File: config.mk
export PLATFORM = ihp-sg13g2
export DESIGN_NAME = seg_scan_ctrl
export DESIGN_NICKNAME = d
export VERILOG_FILES = /design/src/rtl/seg_scan_ctrl.sv
export SDC_FILE = /design/constraint.sdc
export NUM_CORES = 1
export LEC_CHECK = 0
export ABC_CLOCK_PERIOD_IN_PS = 1400
export BUFFER_PORTS_ARGS = -buffer_cell sg13g2_buf_4
export CAP_MARGIN = 0
export CORE_MARGIN = 35
export CORE_UTILIZATION = 45
export CTS_BUF_LIST = sg13g2_buf_8 sg13g2_buf_16
export DETAILED_ROUTE_END_ITERATION = 10
export GPL_TIMING_DRIVEN = 0
export PLACE_DENSITY = 0.77
export SLEW_MARGIN = 25
export SYNTH_ARGS = -nofsm -noshare
export SYNTH_HDL_FRONTEND = slang
export SYNTH_SLANG_ARGS = --single-unit
File: constraint.sdc
create_clock -name clk -period 1.4 [get_ports clk]
set_input_delay 0.07 -clock clk [delete_from_list [all_inputs] [get_ports clk]]
set_output_delay 0.07 -clock clk [all_outputs]
set_load 0.1 [all_outputs]
File: src/rtl/seg_scan_ctrl.sv
// seg_scan_ctrl: time-multiplexed 7-seg scan with double-buffered load; SEG_SCAN_LEADING_ZERO_BLANK_EN enables leading-zero blanking
module seg_scan_ctrl #(
  parameter int NUM_DIGITS  = 4,
  parameter int TICK_DIV    = 1000,
  parameter int DIGIT_TICKS = 16,
  parameter int BLANK_TICKS = 2
) (
  input  logic                    clk,
  input  logic                    rst,
  input  logic                    load_valid,
  output logic                    load_ready,
  input  logic [4*NUM_DIGITS-1:0] load_data,
  output logic [3:0]              dec_bin,
  input  logic [6:0]              dec_seg,
  output logic [6:0]              seg,
  output logic [NUM_DIGITS-1:0]   an
);
  localparam int DW = $clog2(NUM_DIGITS);
  localparam int TW = TICK_DIV > 1 ? $clog2(TICK_DIV) : 1;
  localparam int SW = $clog2(DIGIT_TICKS);
  localparam logic [TW-1:0] TICK_LAST  = TW'(TICK_DIV - 1);
  localparam logic [SW-1:0] BLANK_LAST = SW'(BLANK_TICKS - 1);
  localparam logic [SW-1:0] DRIVE_LAST = SW'(DIGIT_TICKS - BLANK_TICKS - 1);
  localparam logic [DW-1:0] DIG_LAST   = DW'(NUM_DIGITS - 1);
  typedef enum logic {BLANK, DRIVE} state_t;
  state_t                  state_q, state_d;
  logic [TW-1:0]           tick_cnt_q, tick_cnt_d;
  logic [SW-1:0]           slot_cnt_q, slot_cnt_d;
  logic [DW-1:0]           digit_idx_q, digit_idx_d;
  logic [4*NUM_DIGITS-1:0] active_q, active_d, pending_q, pending_d;
  logic                    pending_full_q, pending_full_d;
  logic [NUM_DIGITS-1:0]   an_q, an_d, lz;
  logic [6:0]              seg_q, seg_d;
  logic                    tick, done, frame_end, accept, lit;
  assign load_ready = !pending_full_q && !rst;
  assign dec_bin    = active_q[{digit_idx_q, 2'b00} +: 4];
  assign an         = an_q;
  assign seg        = seg_q;
`ifdef SEG_SCAN_LEADING_ZERO_BLANK_EN
  always_comb begin
    logic z;
    z  = 1'b1;
    lz = '0;
    for (int i = NUM_DIGITS - 1; i >= 1; i--) begin
      z     = z && (active_q[4*i +: 4] == 4'h0);
      lz[i] = z;
    end
  end
`else
  always_comb lz = '0;
`endif
  always_comb begin
    tick           = tick_cnt_q == TICK_LAST;
    tick_cnt_d     = tick ? '0 : tick_cnt_q + 1'b1;
    done           = tick && slot_cnt_q == (state_q == BLANK ? BLANK_LAST : DRIVE_LAST);
    slot_cnt_d     = !tick ? slot_cnt_q : done ? '0 : slot_cnt_q + 1'b1;
    state_d        = done ? (state_q == BLANK ? DRIVE : BLANK) : state_q;
    frame_end      = done && state_q == DRIVE && digit_idx_q == DIG_LAST;
    digit_idx_d    = (done && state_q == DRIVE) ? (frame_end ? '0 : digit_idx_q + 1'b1) : digit_idx_q;
    accept         = load_valid && load_ready;
    active_d       = (frame_end && pending_full_q) ? pending_q : active_q;
    pending_d      = accept ? load_data : pending_q;
    pending_full_d = accept || (pending_full_q && !frame_end);
    lit            = state_d == DRIVE && !lz[digit_idx_d];
    an_d           = lit ? ~(NUM_DIGITS'(1) << digit_idx_d) : '1;
    seg_d          = lit ? dec_seg : '0;
  end
  always_ff @(posedge clk) begin
    if (rst) begin
      state_q        <= BLANK;
      tick_cnt_q     <= '0;
      slot_cnt_q     <= '0;
      digit_idx_q    <= '0;
      active_q       <= '0;
      pending_q      <= '0;
      pending_full_q <= 1'b0;
      an_q           <= '1;
      seg_q          <= '0;
    end else begin
      state_q        <= state_d;
      tick_cnt_q     <= tick_cnt_d;
      slot_cnt_q     <= slot_cnt_d;
      digit_idx_q    <= digit_idx_d;
      active_q       <= active_d;
      pending_q      <= pending_d;
      pending_full_q <= pending_full_d;
      an_q           <= an_d;
      seg_q          <= seg_d;
    end
  end
endmodule

==> impl_metrics.tcl, run 1 <==
set metrics [dict create \
    clkTransAtPathRegs_ps 30 \
    slew_headroom_pct 87.2 \
    fmax_mhz 763 \
    yosysWarnings 1 \
    antenna_found_initial 0 \
    comb_power_share_pct 3.8 \
    tap_cells 0 \
    finalWorstPathRequiredPeriod_ps 1310 \
    rrSetupSlack_ps 90 \
    r2r.worst_path.cells 8 \
    hold-path-cell-count 3 \
    drt_iter0_drc 80 \
    drv_fanout 1 \
    diodes 0 \
    gr-total-overflow 0 \
    violations "fanout limit" \
    start_util_pct 46.9 \
    period_share_pct 93.6 \
    synth_seq_area_share_pct 55.0 \
    grt_max_degree 17 \
    grt_pass1_vias 2215 \
    multi_input_area_sq_um 2240 \
    synth-main-ff-cell "dfrbpq_1" \
    htree_num_levels 4 \
    rr_endpoint "active_q[12]" \
    syn_area_sq_um 5430 \
    fillers 539 \
    power_frac_seq_pct 48.9 \
    hold_slack_ps 40.0 \
    clock_sinks 61 \
    status "finished with violations" \
    ys_seq_elements 61 \
    r2r-start "tick_cnt_q[0]" \
    ios 42 \
    cpPeakStageDelay_ps 210 \
    drt-vias-per-instance 4.98 \
    syn_inst 260 \
    clockBufferDepth 2 \
    die_w_um 180 \
    cp-end-kind "flip-flop" \
    drv_slew 0 \
    nets 439 \
    seq_area_sq_um 2990 \
    dpl.hpwl_mm 7.27 \
    p_leak_nw 310 \
    critPathKind "flip-flop to flip-flop" \
    routabilityCongestion 0.512 \
    ctsRootBufferMaster "buf_8" \
    grt_pass1_wl_mm 14.5 \
    wire_per_inst_um 22.6 \
    fin_worst_skew_ps 6.75 \
    via_count 2060 \
    worstMarginPinSlew_ps 320 \
    routed_wl_mm 9.36 \
    core-area_sq_um 11600 \
    hp-start "dec_seg[4]" \
    p_sw_share_pct 14.3 \
    vdd_drop_max_mv 11.6 \
    crit_buf_inv 4 \
    start_kind "flip-flop" \
    crit_top_cell "buf_8" \
    areaGrowthSynthToFinish_pct 40.9 \
    layout-drive-gt1-share_pct 20.0 \
    cp.required_ps 1570 \
    p_sw_mw 0.703 \
    rsz0062_at_grt "false" \
    arrival_ps 1480 \
    cp_max_fo 8 \
    portBuffers 41 \
    clkPwrFrac_pct 47.3 \
    drt_first_pass_iters 4 \
    synth_cell_types 29 \
    clk_latency_ps 290 \
    hold_path_class "input pin to flip-flop" \
    worstPathCellList "and4_1 > buf_8 > nand2_2 > or4_1 > buf_8 > buf_16 > buf_4 > mux2_1" \
    final_common_cell "tiehi" \
    cts_tree "done" \
    cap_violations 0 \
    min_to "seg[4]" \
    p_int_mw 4.21 \
    numCtsBuffers 17 \
    setup_viol 0 \
    power.density_nw_per_um2 642 \
    final_cell_mix "tiehi, dfrbpq_1, buf_4" \
    hold_viol 0 \
    drc 0 \
    cpLargestDelayFamily "simple AND/OR/NAND/NOR gates" \
    dieHeight_um 180 \
    cp_slowest_cell "dfrbpq_2" \
    ant_nets 0 \
    setup_tns_ps 0 \
    rows 28 \
    grt_usage_pct 4.16 \
    power_mw 4.92 \
    die_area_sq_um 32400 \
    avgSynthCellArea_sq_um 20.9 \
]
synthesized netlist by cell type, types with 2 or more instances:
library cell / count / area [sq um]
buf_8: 3 / 70.8
nand2_1: 12 / 87.1
nand3_1: 8 / 72.6
inv_1: 4 / 21.8
nand4_1: 4 / 43.5
nor2_1: 21 / 152
xnor2_1: 2 / 29.0
dfrbpq_1: 61 / 2990
o21ai_1: 7 / 63.5
xor2_1: 7 / 102
mux2_1: 39 / 708
mux2_2: 7 / 140
and3_1: 4 / 50.8
nor3_1: 4 / 36.3
mux4_1: 4 / 152
nor2b_1: 36 / 327
a21oi_1: 2 / 18.1
and2_1: 17 / 154
buf_1: 8 / 58.1
flip-flops by register name, summed over array words and instances (netlist names):
signal and cells:
active_q 16, pending_q 16, tick_cnt_q 10, seg 7, an 4, slot_cnt_q 4
digit_idx_q 2, pending_full_q 1, state_q 1
worst max path at each step:
stage | from | depth (start not counted) | to
4_1_cts | tick_cnt_q[0] | 8 | active_q[12]
2_1_floorplan | pending_full_q | 4 | pending_q[6]
5_1_grt | tick_cnt_q[6] | 8 | an[3]
3_3_place_gp | tick_cnt_q[0] | 6 | an[3]
3_5_place_dp | tick_cnt_q[6] | 8 | an[3]
6_report | tick_cnt_q[0] | 8 | active_q[12]
worst register-to-register path, stage delays in order, from the launching register on:
cell and delay, ps:
dfrbpq_2 210, and4_1 180, buf_8 90, nand2_2 90, or4_1 200, buf_8 110
buf_16 80, buf_4 100, mux2_1 140
final cells by class:
cell class | instances | area share (%)
plain buffers | 13 | 2.39
clock buffers | 17 | 9.79
clock inverters | 3 | 0.213
flip-flops and latches | 61 | 39.1
multi-input cells | 181 | 29.2
repair buffers | 74 | 13.2
inverters | 4 | 0.284
tie cells | 61 | 5.78
cell families (layout without fill, tap and decap cells):
| group | Yosys count | count (layout) | share of synthesized area [%] |
|---|---|---|---|
| AOI/OAI and AO/OA | 10 | 10 | 1.77 |
| xor gates and xnor gates | 9 | 9 | 2.40 |
| buffers and inverters | 17 | 111 | 3.77 |
| DFF | 61 | 61 | 55.0 |
| muxes | 50 | 50 | 18.4 |
| other | 1 | 61 | 0.134 |
| and+or+nand+nor | 112 | 112 | 18.5 |
metal layers:
metal	global-route usage [%]	wire, um	vias to the layer above
Metal1	-	-	1185
Metal2	10.7	5250	851
Metal3	6.40	4040	24
Metal4	0	70	0
Metal5	0	0	-
power groups by stage:
| stage | clock, mW | combinational (mW) | sequential [mW] |
|---|---|---|---|
| 5_1_grt | 2.44 | 0.204 | 2.41 |
| 2_1_floorplan | 0 | 0.0912 | 2.42 |
| 3_3_place_gp | 0 | 0.145 | 2.42 |
| 4_1_cts | 2.36 | 0.185 | 2.40 |
| 3_5_place_dp | 0 | 0.154 | 2.42 |
| 6_report | 2.33 | 0.186 | 2.40 |
stage by stage:
step	cell area (sq um)	utilization, %	std cells	setup WS, ps
after CTS	7630	65.9	413	16.2
final	7650	66.1	414	89.9
after global routing	7650	66.1	414	1.67
after global placement	6470	55.8	361	112
after floorplan	5870	-	320	35.9
after detailed placement	6560	56.6	374	-163
timing repair:
action | 4_1_cts | 5_1_grt
pin swaps | 1 | 3
setup buffers | 2 | 1
gates resized for setup | 5 | 6
hold buffers | 17 | 0
setup endpoints to repair | 17 | 15
gates cloned | 0 | 0
hold endpoints to repair | 17 | 0
Power figures use the tool's default switching activity.
==> run 2: changes to the inputs <==
--- a/config.mk
+++ b/config.mk
@@ -8,12 +8,14 @@
 export ABC_CLOCK_PERIOD_IN_PS = 1400
 export BUFFER_PORTS_ARGS = -buffer_cell sg13g2_buf_4
 export CAP_MARGIN = 0
+export CELL_PAD_IN_SITES_DETAIL_PLACEMENT = 0
+export CELL_PAD_IN_SITES_GLOBAL_PLACEMENT = 1
 export CORE_MARGIN = 35
 export CORE_UTILIZATION = 45
 export CTS_BUF_LIST = sg13g2_buf_8 sg13g2_buf_16
 export DETAILED_ROUTE_END_ITERATION = 10
 export GPL_TIMING_DRIVEN = 0
-export PLACE_DENSITY = 0.77
+export PLACE_DENSITY = 0.88
 export SLEW_MARGIN = 25
 export SYNTH_ARGS = -nofsm -noshare
 export SYNTH_HDL_FRONTEND = slang
==> run 2 against run 1 <==
Compared with the run above:
- the run still ends with fanout limit unresolved
- hold slack better by 1.3 ps
- flip-flop and latch count is the same
- non-clock buffer count stayed put
- sequential share of layout area barely moved
- worst setup slack better by 0.96 ps
- combinational power barely moved
- clock-buffer cell count unchanged
- die area stayed put
- wire length about the same
- critical path type unchanged
- critical endpoint is now active_q[11]
==> impl_metrics.tcl, run 2 (synthesis gave the netlist of run 1 again) <==
set metrics [dict create \
    power_mw 4.92 \
    p_sw_share_pct 14.4 \
    die_area_sq_um 32400 \
    grt_usage_pct 4.13 \
    drv_slew 0 \
    setup_viol 0 \
    period_share_pct 93.5 \
    place_inst 374 \
    routed_wl_mm 9.35 \
    clockBufferDepth 2 \
    ios 42 \
    ant_nets 0 \
    drt-vias-per-instance 5.09 \
    multi_input_area_sq_um 2240 \
    p_sw_mw 0.707 \
    clock_sinks 61 \
    min_to "seg[3]" \
    drc 0 \
    dieHeight_um 180 \
    start_util_pct 46.9 \
    comb_power_share_pct 3.7 \
    grt_max_degree 17 \
    cp.required_ps 1560 \
    gr-total-overflow 0 \
    cap_violations 0 \
    ctsRootBufferMaster "buf_8" \
    arrival_ps 1470 \
    fmax_mhz 764 \
    tap_cells 0 \
    critPathKind "flip-flop to flip-flop" \
    cp_max_fo 8 \
    nets 439 \
    grt_pass1_wl_mm 14.5 \
    hp-start "dec_seg[3]" \
    htree_num_levels 4 \
    hold_path_class "input pin to flip-flop" \
    drt_iter0_drc 52 \
    p_leak_nw 312 \
    final_cells 414 \
    hold_viol 0 \
    core-area_sq_um 11600 \
    rows 28 \
    fin_worst_skew_ps 5.49 \
    drt_first_pass_iters 4 \
    fillers 527 \
    start_kind "flip-flop" \
    dpl.hpwl_mm 7.05 \
    numCtsBuffers 17 \
    routabilityCongestion 0.520 \
    via_count 2109 \
    power_frac_seq_pct 48.9 \
    hold-path-cell-count 3 \
    p_int_mw 4.21 \
    cp-end-kind "flip-flop" \
    power.density_nw_per_um2 642 \
    clkTransAtPathRegs_ps 30 \
    slew_headroom_pct 86.4 \
    antenna_found_initial 0 \
    cts_tree "done" \
    vdd_drop_max_mv 6.81 \
    final_common_cell "tiehi" \
    reg_top3 "active_q (16), pending_q (16), tick_cnt_q (10)" \
    drv_fanout 1 \
    rsz0062_at_grt "false" \
    finalWorstPathRequiredPeriod_ps 1310 \
    rr_endpoint "active_q[11]" \
    status "finished with violations" \
    rrSetupSlack_ps 90 \
    layout-drive-gt1-share_pct 20.5 \
    diodes 0 \
    wire_per_inst_um 22.6 \
    clk_latency_ps 290 \
    placed_area_sq_um 6560 \
    die_w_um 180 \
    areaGrowthSynthToFinish_pct 41.0 \
    final_cell_mix "tiehi, dfrbpq_1, buf_4" \
    worstMarginPinSlew_ps 342 \
    violations "fanout limit" \
    clkPwrFrac_pct 47.4 \
    final_area_sq_um 7660 \
    grt_pass1_vias 2241 \
    seq_area_sq_um 2990 \
    r2r.worst_path.cells 9 \
    portBuffers 41 \
    r2r-start "tick_cnt_q[6]" \
]
==> run 2: cell count changes in the layout (fill, tap and decap cells not counted), sizes merged <==
cell,delta
dlygate4sd3,-1
buf,+1
==> run 2: routing by layer <==
metal / part of all wire, % / GRT usage, % / wire length [um] / vias up
Metal5: 0 / 0 / 0 / -
Metal4: 1.3 / 0 / 124 / 0
Metal3: 45 / 6.94 / 4170 / 26
Metal2: 54 / 9.90 / 5060 / 892
Metal1: - / - / - / 1191
==> run 2: critical path, cell delays in order (launching register included) <==
cell and delay, ps:
dfrbpq_2 200, and2_2 110, nand3_1 80, buf_2 100, buf_4 100, or4_1 230
buf_8 90, buf_16 70, buf_8 80, mux2_1 140
==> run 2: worst max path at each step <==
stage,endpoint,cells past startpoint,start
after floorplan,pending_q[6],4,pending_full_q
after global placement,seg[0],6,tick_cnt_q[0]
after detailed placement,active_q[11],9,tick_cnt_q[6]
after CTS,active_q[11],9,tick_cnt_q[3]
after global routing,an[1],7,tick_cnt_q[2]
final,active_q[11],9,tick_cnt_q[6]
==> run 2: area by class of cell <==
class / instances / share of cell area, %
Multi-Input combinational cell: 181 / 29.3
Buffer: 13 / 2.39
Timing Repair Buffer: 74 / 13.2
Sequential cell: 61 / 39.1
Tie cell: 61 / 5.78
Inverter: 4 / 0.284
Clock inverter: 3 / 0.213
Clock buffer: 17 / 9.78
==> run 2: what timing repair did <==
| action | 4_1_cts | 5_1_grt |
|---|---|---|
| hold buffers | 16 | 0 |
| setup endpoints to repair | 16 | 20 |
| resized for setup | 6 | 8 |
| endpoints found under the hold margin | 16 | 0 |
| pin swaps | 2 | 2 |
| setup buffers | 3 | 1 |
==> run 2: through the flow <==
stage / hold slack, ps / setup TNS, ps / util [%] / setup WS, ps
2_1_floorplan: 199 / 0 / - / 35.9
3_3_place_gp: 265 / 0 / 55.8 / 117
3_5_place_dp: 265 / -2350 / 56.6 / -175
4_1_cts: 28.7 / 0 / 65.9 / 1.07
5_1_grt: 25.1 / 0 / 66.1 / 0.174
6_report: 41.3 / 0 / 66.1 / 90.9
==> run 2: power by group through the flow <==
stage	sequential, mW	combinational, mW	clock (mW)
after detailed placement	2.42	0.153	0
after CTS	2.40	0.182	2.37
after global placement	2.42	0.145	0
after floorplan	2.42	0.0912	0
after global routing	2.40	0.201	2.44
final	2.40	0.184	2.33
==> run 3: changes to the inputs <==
--- a/config.mk
+++ b/config.mk
@@ -5,6 +5,7 @@
 export SDC_FILE = /design/constraint.sdc
 export NUM_CORES = 1
 export LEC_CHECK = 0
+export ABC_AREA = 1
 export ABC_CLOCK_PERIOD_IN_PS = 1400
 export BUFFER_PORTS_ARGS = -buffer_cell sg13g2_buf_4
 export CAP_MARGIN = 0
@@ -15,7 +16,7 @@
 export CTS_BUF_LIST = sg13g2_buf_8 sg13g2_buf_16
 export DETAILED_ROUTE_END_ITERATION = 10
 export GPL_TIMING_DRIVEN = 0
-export PLACE_DENSITY = 0.88
+export PLACE_DENSITY = 0.92
 export SLEW_MARGIN = 25
 export SYNTH_ARGS = -nofsm -noshare
 export SYNTH_HDL_FRONTEND = slang
==> constraint.sdc (replaced) <==
create_clock -name clk -period 1.4 [get_ports clk]
set_input_delay 0.35 -clock clk [delete_from_list [all_inputs] [get_ports clk]]
set_output_delay 0.35 -clock clk [all_outputs]
set_load 0.1 [all_outputs]
==> run 3 against run 2 <==
Compared with the run above:
- the run still ends with fanout limit unresolved
- flip-flop and latch count is the same
- critical path depth down 4
- combinational power down 9%
- non-clock buffer count shrank 12
- clock skew is 5.4 ps higher
- clock-buffer cell count unchanged
- die area decreased by 4.2%
- worst setup slack got worse by 83 ps
- maximum frequency is 5.9% lower
- utilization rose by 0.28 points
- sequential power is essentially flat
- critical endpoint is now dec_bin[0]
- highest routed layer is now Metal5
==> impl_metrics.tcl, run 3 <==
set metrics [dict create \
    synth-main-ff-cell "dfrbpq_1" \
    drv_slew 0 \
    final_common_cell "tiehi" \
    tap_cells 0 \
    cp.required_ps 1050 \
    clkTransAtPathRegs_ps 30 \
    synth_seq_area_share_pct 59.1 \
    htree_num_levels 4 \
    ys_seq_elements 61 \
    slew_headroom_pct 92.6 \
    dpl.hpwl_mm 7.64 \
    drc 0 \
    ios 42 \
    wl_metal3_mm 4.48 \
    cp_slowest_cell "dfrbpq_2" \
    worstMarginPinSlew_ps 186 \
    r2r-start "tick_cnt_q[7]" \
    vdd_drop_max_mv 11.5 \
    clk_latency_ps 290 \
    routabilityCongestion 0.514 \
    reg_top3 "active_q (16), pending_q (16), tick_cnt_q (10)" \
    drt-vias-per-instance 5.02 \
    start_util_pct 46.9 \
    ctsRootBufferMaster "buf_8" \
    cp-end-kind "output pin" \
    start_kind "flip-flop" \
    worst_slack_ps 8.34 \
    nets 475 \
    yosysTopAreaCell "dfrbpq_1" \
    die_area_sq_um 31000 \
    cp-startpoint "digit_idx_q[0]" \
    rsz0062_at_grt "true" \
    drv_fanout 1 \
    fin_worst_skew_ps 10.9 \
    drt_iter0_drc 124 \
    arrival_ps 1040 \
    final_cell_mix "tiehi, dfrbpq_1, nand2_1" \
    ctsHoldBuffers 0 \
    layout-drive-gt1-share_pct 18.4 \
    power.density_nw_per_um2 684 \
    rows 27 \
    setup_viol 0 \
    critPathKind "flip-flop to output pin" \
    syn_inst 309 \
    grt_pass1_vias 2406 \
    ant_nets 0 \
    areaGrowthSynthToFinish_pct 41.5 \
    yosysMostFrequentCell "dfrbpq_1" \
    yosysWarnings 1 \
    p_leak_nw 279 \
    diodes 0 \
    portBuffers 41 \
    dieHeight_um 176 \
    synth_cell_types 23 \
    violations "fanout limit" \
    finalWorstPathRequiredPeriod_ps 1390 \
    rrSetupSlack_ps 80 \
    wl_metal4_um 217 \
    cpPeakStageDelay_ps 200 \
    clock_sinks 61 \
    clockBufferDepth 2 \
    status "finished with violations" \
    crit_top_cell "buf_8" \
    hold_path_class "input pin to flip-flop" \
    antenna_found_initial 0 \
    dp_worst_setup_slack_ps 14.4 \
    drt_first_pass_iters 4 \
    cp_max_fo 3 \
    routed_wl_mm 9.67 \
    cts_tree "done" \
    synth.top_cells.by_count "dfrbpq_1, nand2_1, inv_1" \
    r2r.worst_path.cells 10 \
    gr-total-overflow 0 \
    synthTopCellsByArea "dfrbpq_1, nand2_1, a21oi_1" \
    placed_area_sq_um 6220 \
    crit_path_end "dec_bin[0]" \
    core-area_sq_um 10800 \
    fmax_mhz 719 \
    rr_endpoint "active_q[12]" \
    power_mw 4.89 \
    grt_pass1_wl_mm 14.9 \
    grt_usage_pct 4.34 \
    hold_slack_ps 206 \
    drt-metal2-wl_mm 4.95 \
    period_share_pct 99.4 \
    syn_area_sq_um 5060 \
    hold_viol 0 \
    worstPathCellList "buf_8 > buf_1 > a21oi_2 > a22oi_1 > buf_8" \
    wire_per_inst_um 21.5 \
    avgSynthCellArea_sq_um 16.4 \
    die_w_um 176 \
    cap_violations 0 \
    via_count 2257 \
    grt_max_degree 17 \
    numCtsBuffers 17 \
    synth_top_area_share_pct 59.1 \
    final_area_sq_um 7160 \
]
run 3: changes by cell type in the layout (fill, tap and decap cells not counted), moves of 17 or more:
cell / change
nand2b_1: +17
nand2_1: +35
mux2_1: -39
inv_1: +31
a21oi_1: +24
nor2b_1: -18
run 3: cell families after synthesis:
kind of cell    count (synthesis)  synth area share [%]
simple gates                  141                  24.5
other cells                     1                 0.143
buf+inv                        50                  6.10
compound gates                 56                  10.2
flops                          61                  59.1
run 3: metal layers:
metal	share of wire, %	global-route usage, %	vias to the layer above
Metal1	-	-	1284
Metal2	51	10.2	940
Metal3	46	7.43	31
Metal4	2.2	0	2
Metal5	0.19	0	-
run 3: cell type report:
cell class	count	area, sq um
plain buffers	14	129
clock inverters	3	16.3
repair buffers	61	835
inverters	36	198
multi-input cells	197	1790
flip-flops and latches	61	2990
tie cells	61	443
clock buffers	17	749
fillers	535	3620
run 3: worst min path at each step:
stage | startpoint | to | slack (ps) | cells past startpoint
3_3_place_gp | tick_cnt_q[0] | tick_cnt_q[0] | 260 | 1
3_5_place_dp | tick_cnt_q[0] | tick_cnt_q[0] | 270 | 1
6_report | dec_seg[2] | seg[2] | 210 | 2
2_1_floorplan | tick_cnt_q[0] | tick_cnt_q[0] | 250 | 1
5_1_grt | dec_seg[3] | seg[3] | 180 | 2
4_1_cts | dec_seg[0] | seg[0] | 200 | 2
run 3: per-stage QoR:
step | util (%) | std cells | TNS (ps)
6_report | 66.4 | 450 | 0
3_3_place_gp | 56.5 | 410 | 0
3_5_place_dp | 57.7 | 427 | 0
4_1_cts | 65.6 | 449 | 0
2_1_floorplan | - | 369 | 0
5_1_grt | 66.4 | 450 | -159
run 3: timing repair:
action / in CTS / in global routing
pin swaps: 1 / 4
setup buffers: 2 / 1
gates cloned: 0 / 0
setup endpoints to repair: 5 / 19
resized for setup: 12 / 12
run 3: worst max-delay path, delay by kind of cell (launching register included):
family / cells / cell delay (ps)
buf+inv: 3 / 310
compound gates: 2 / 230
flops: 1 / 200
run 3: where the power goes:
part	internal, mW	total (mW)	switching (mW)
clock network	1.71	2.32	0.611
registers	2.39	2.40	0.00751
logic	0.0637	0.167	0.103
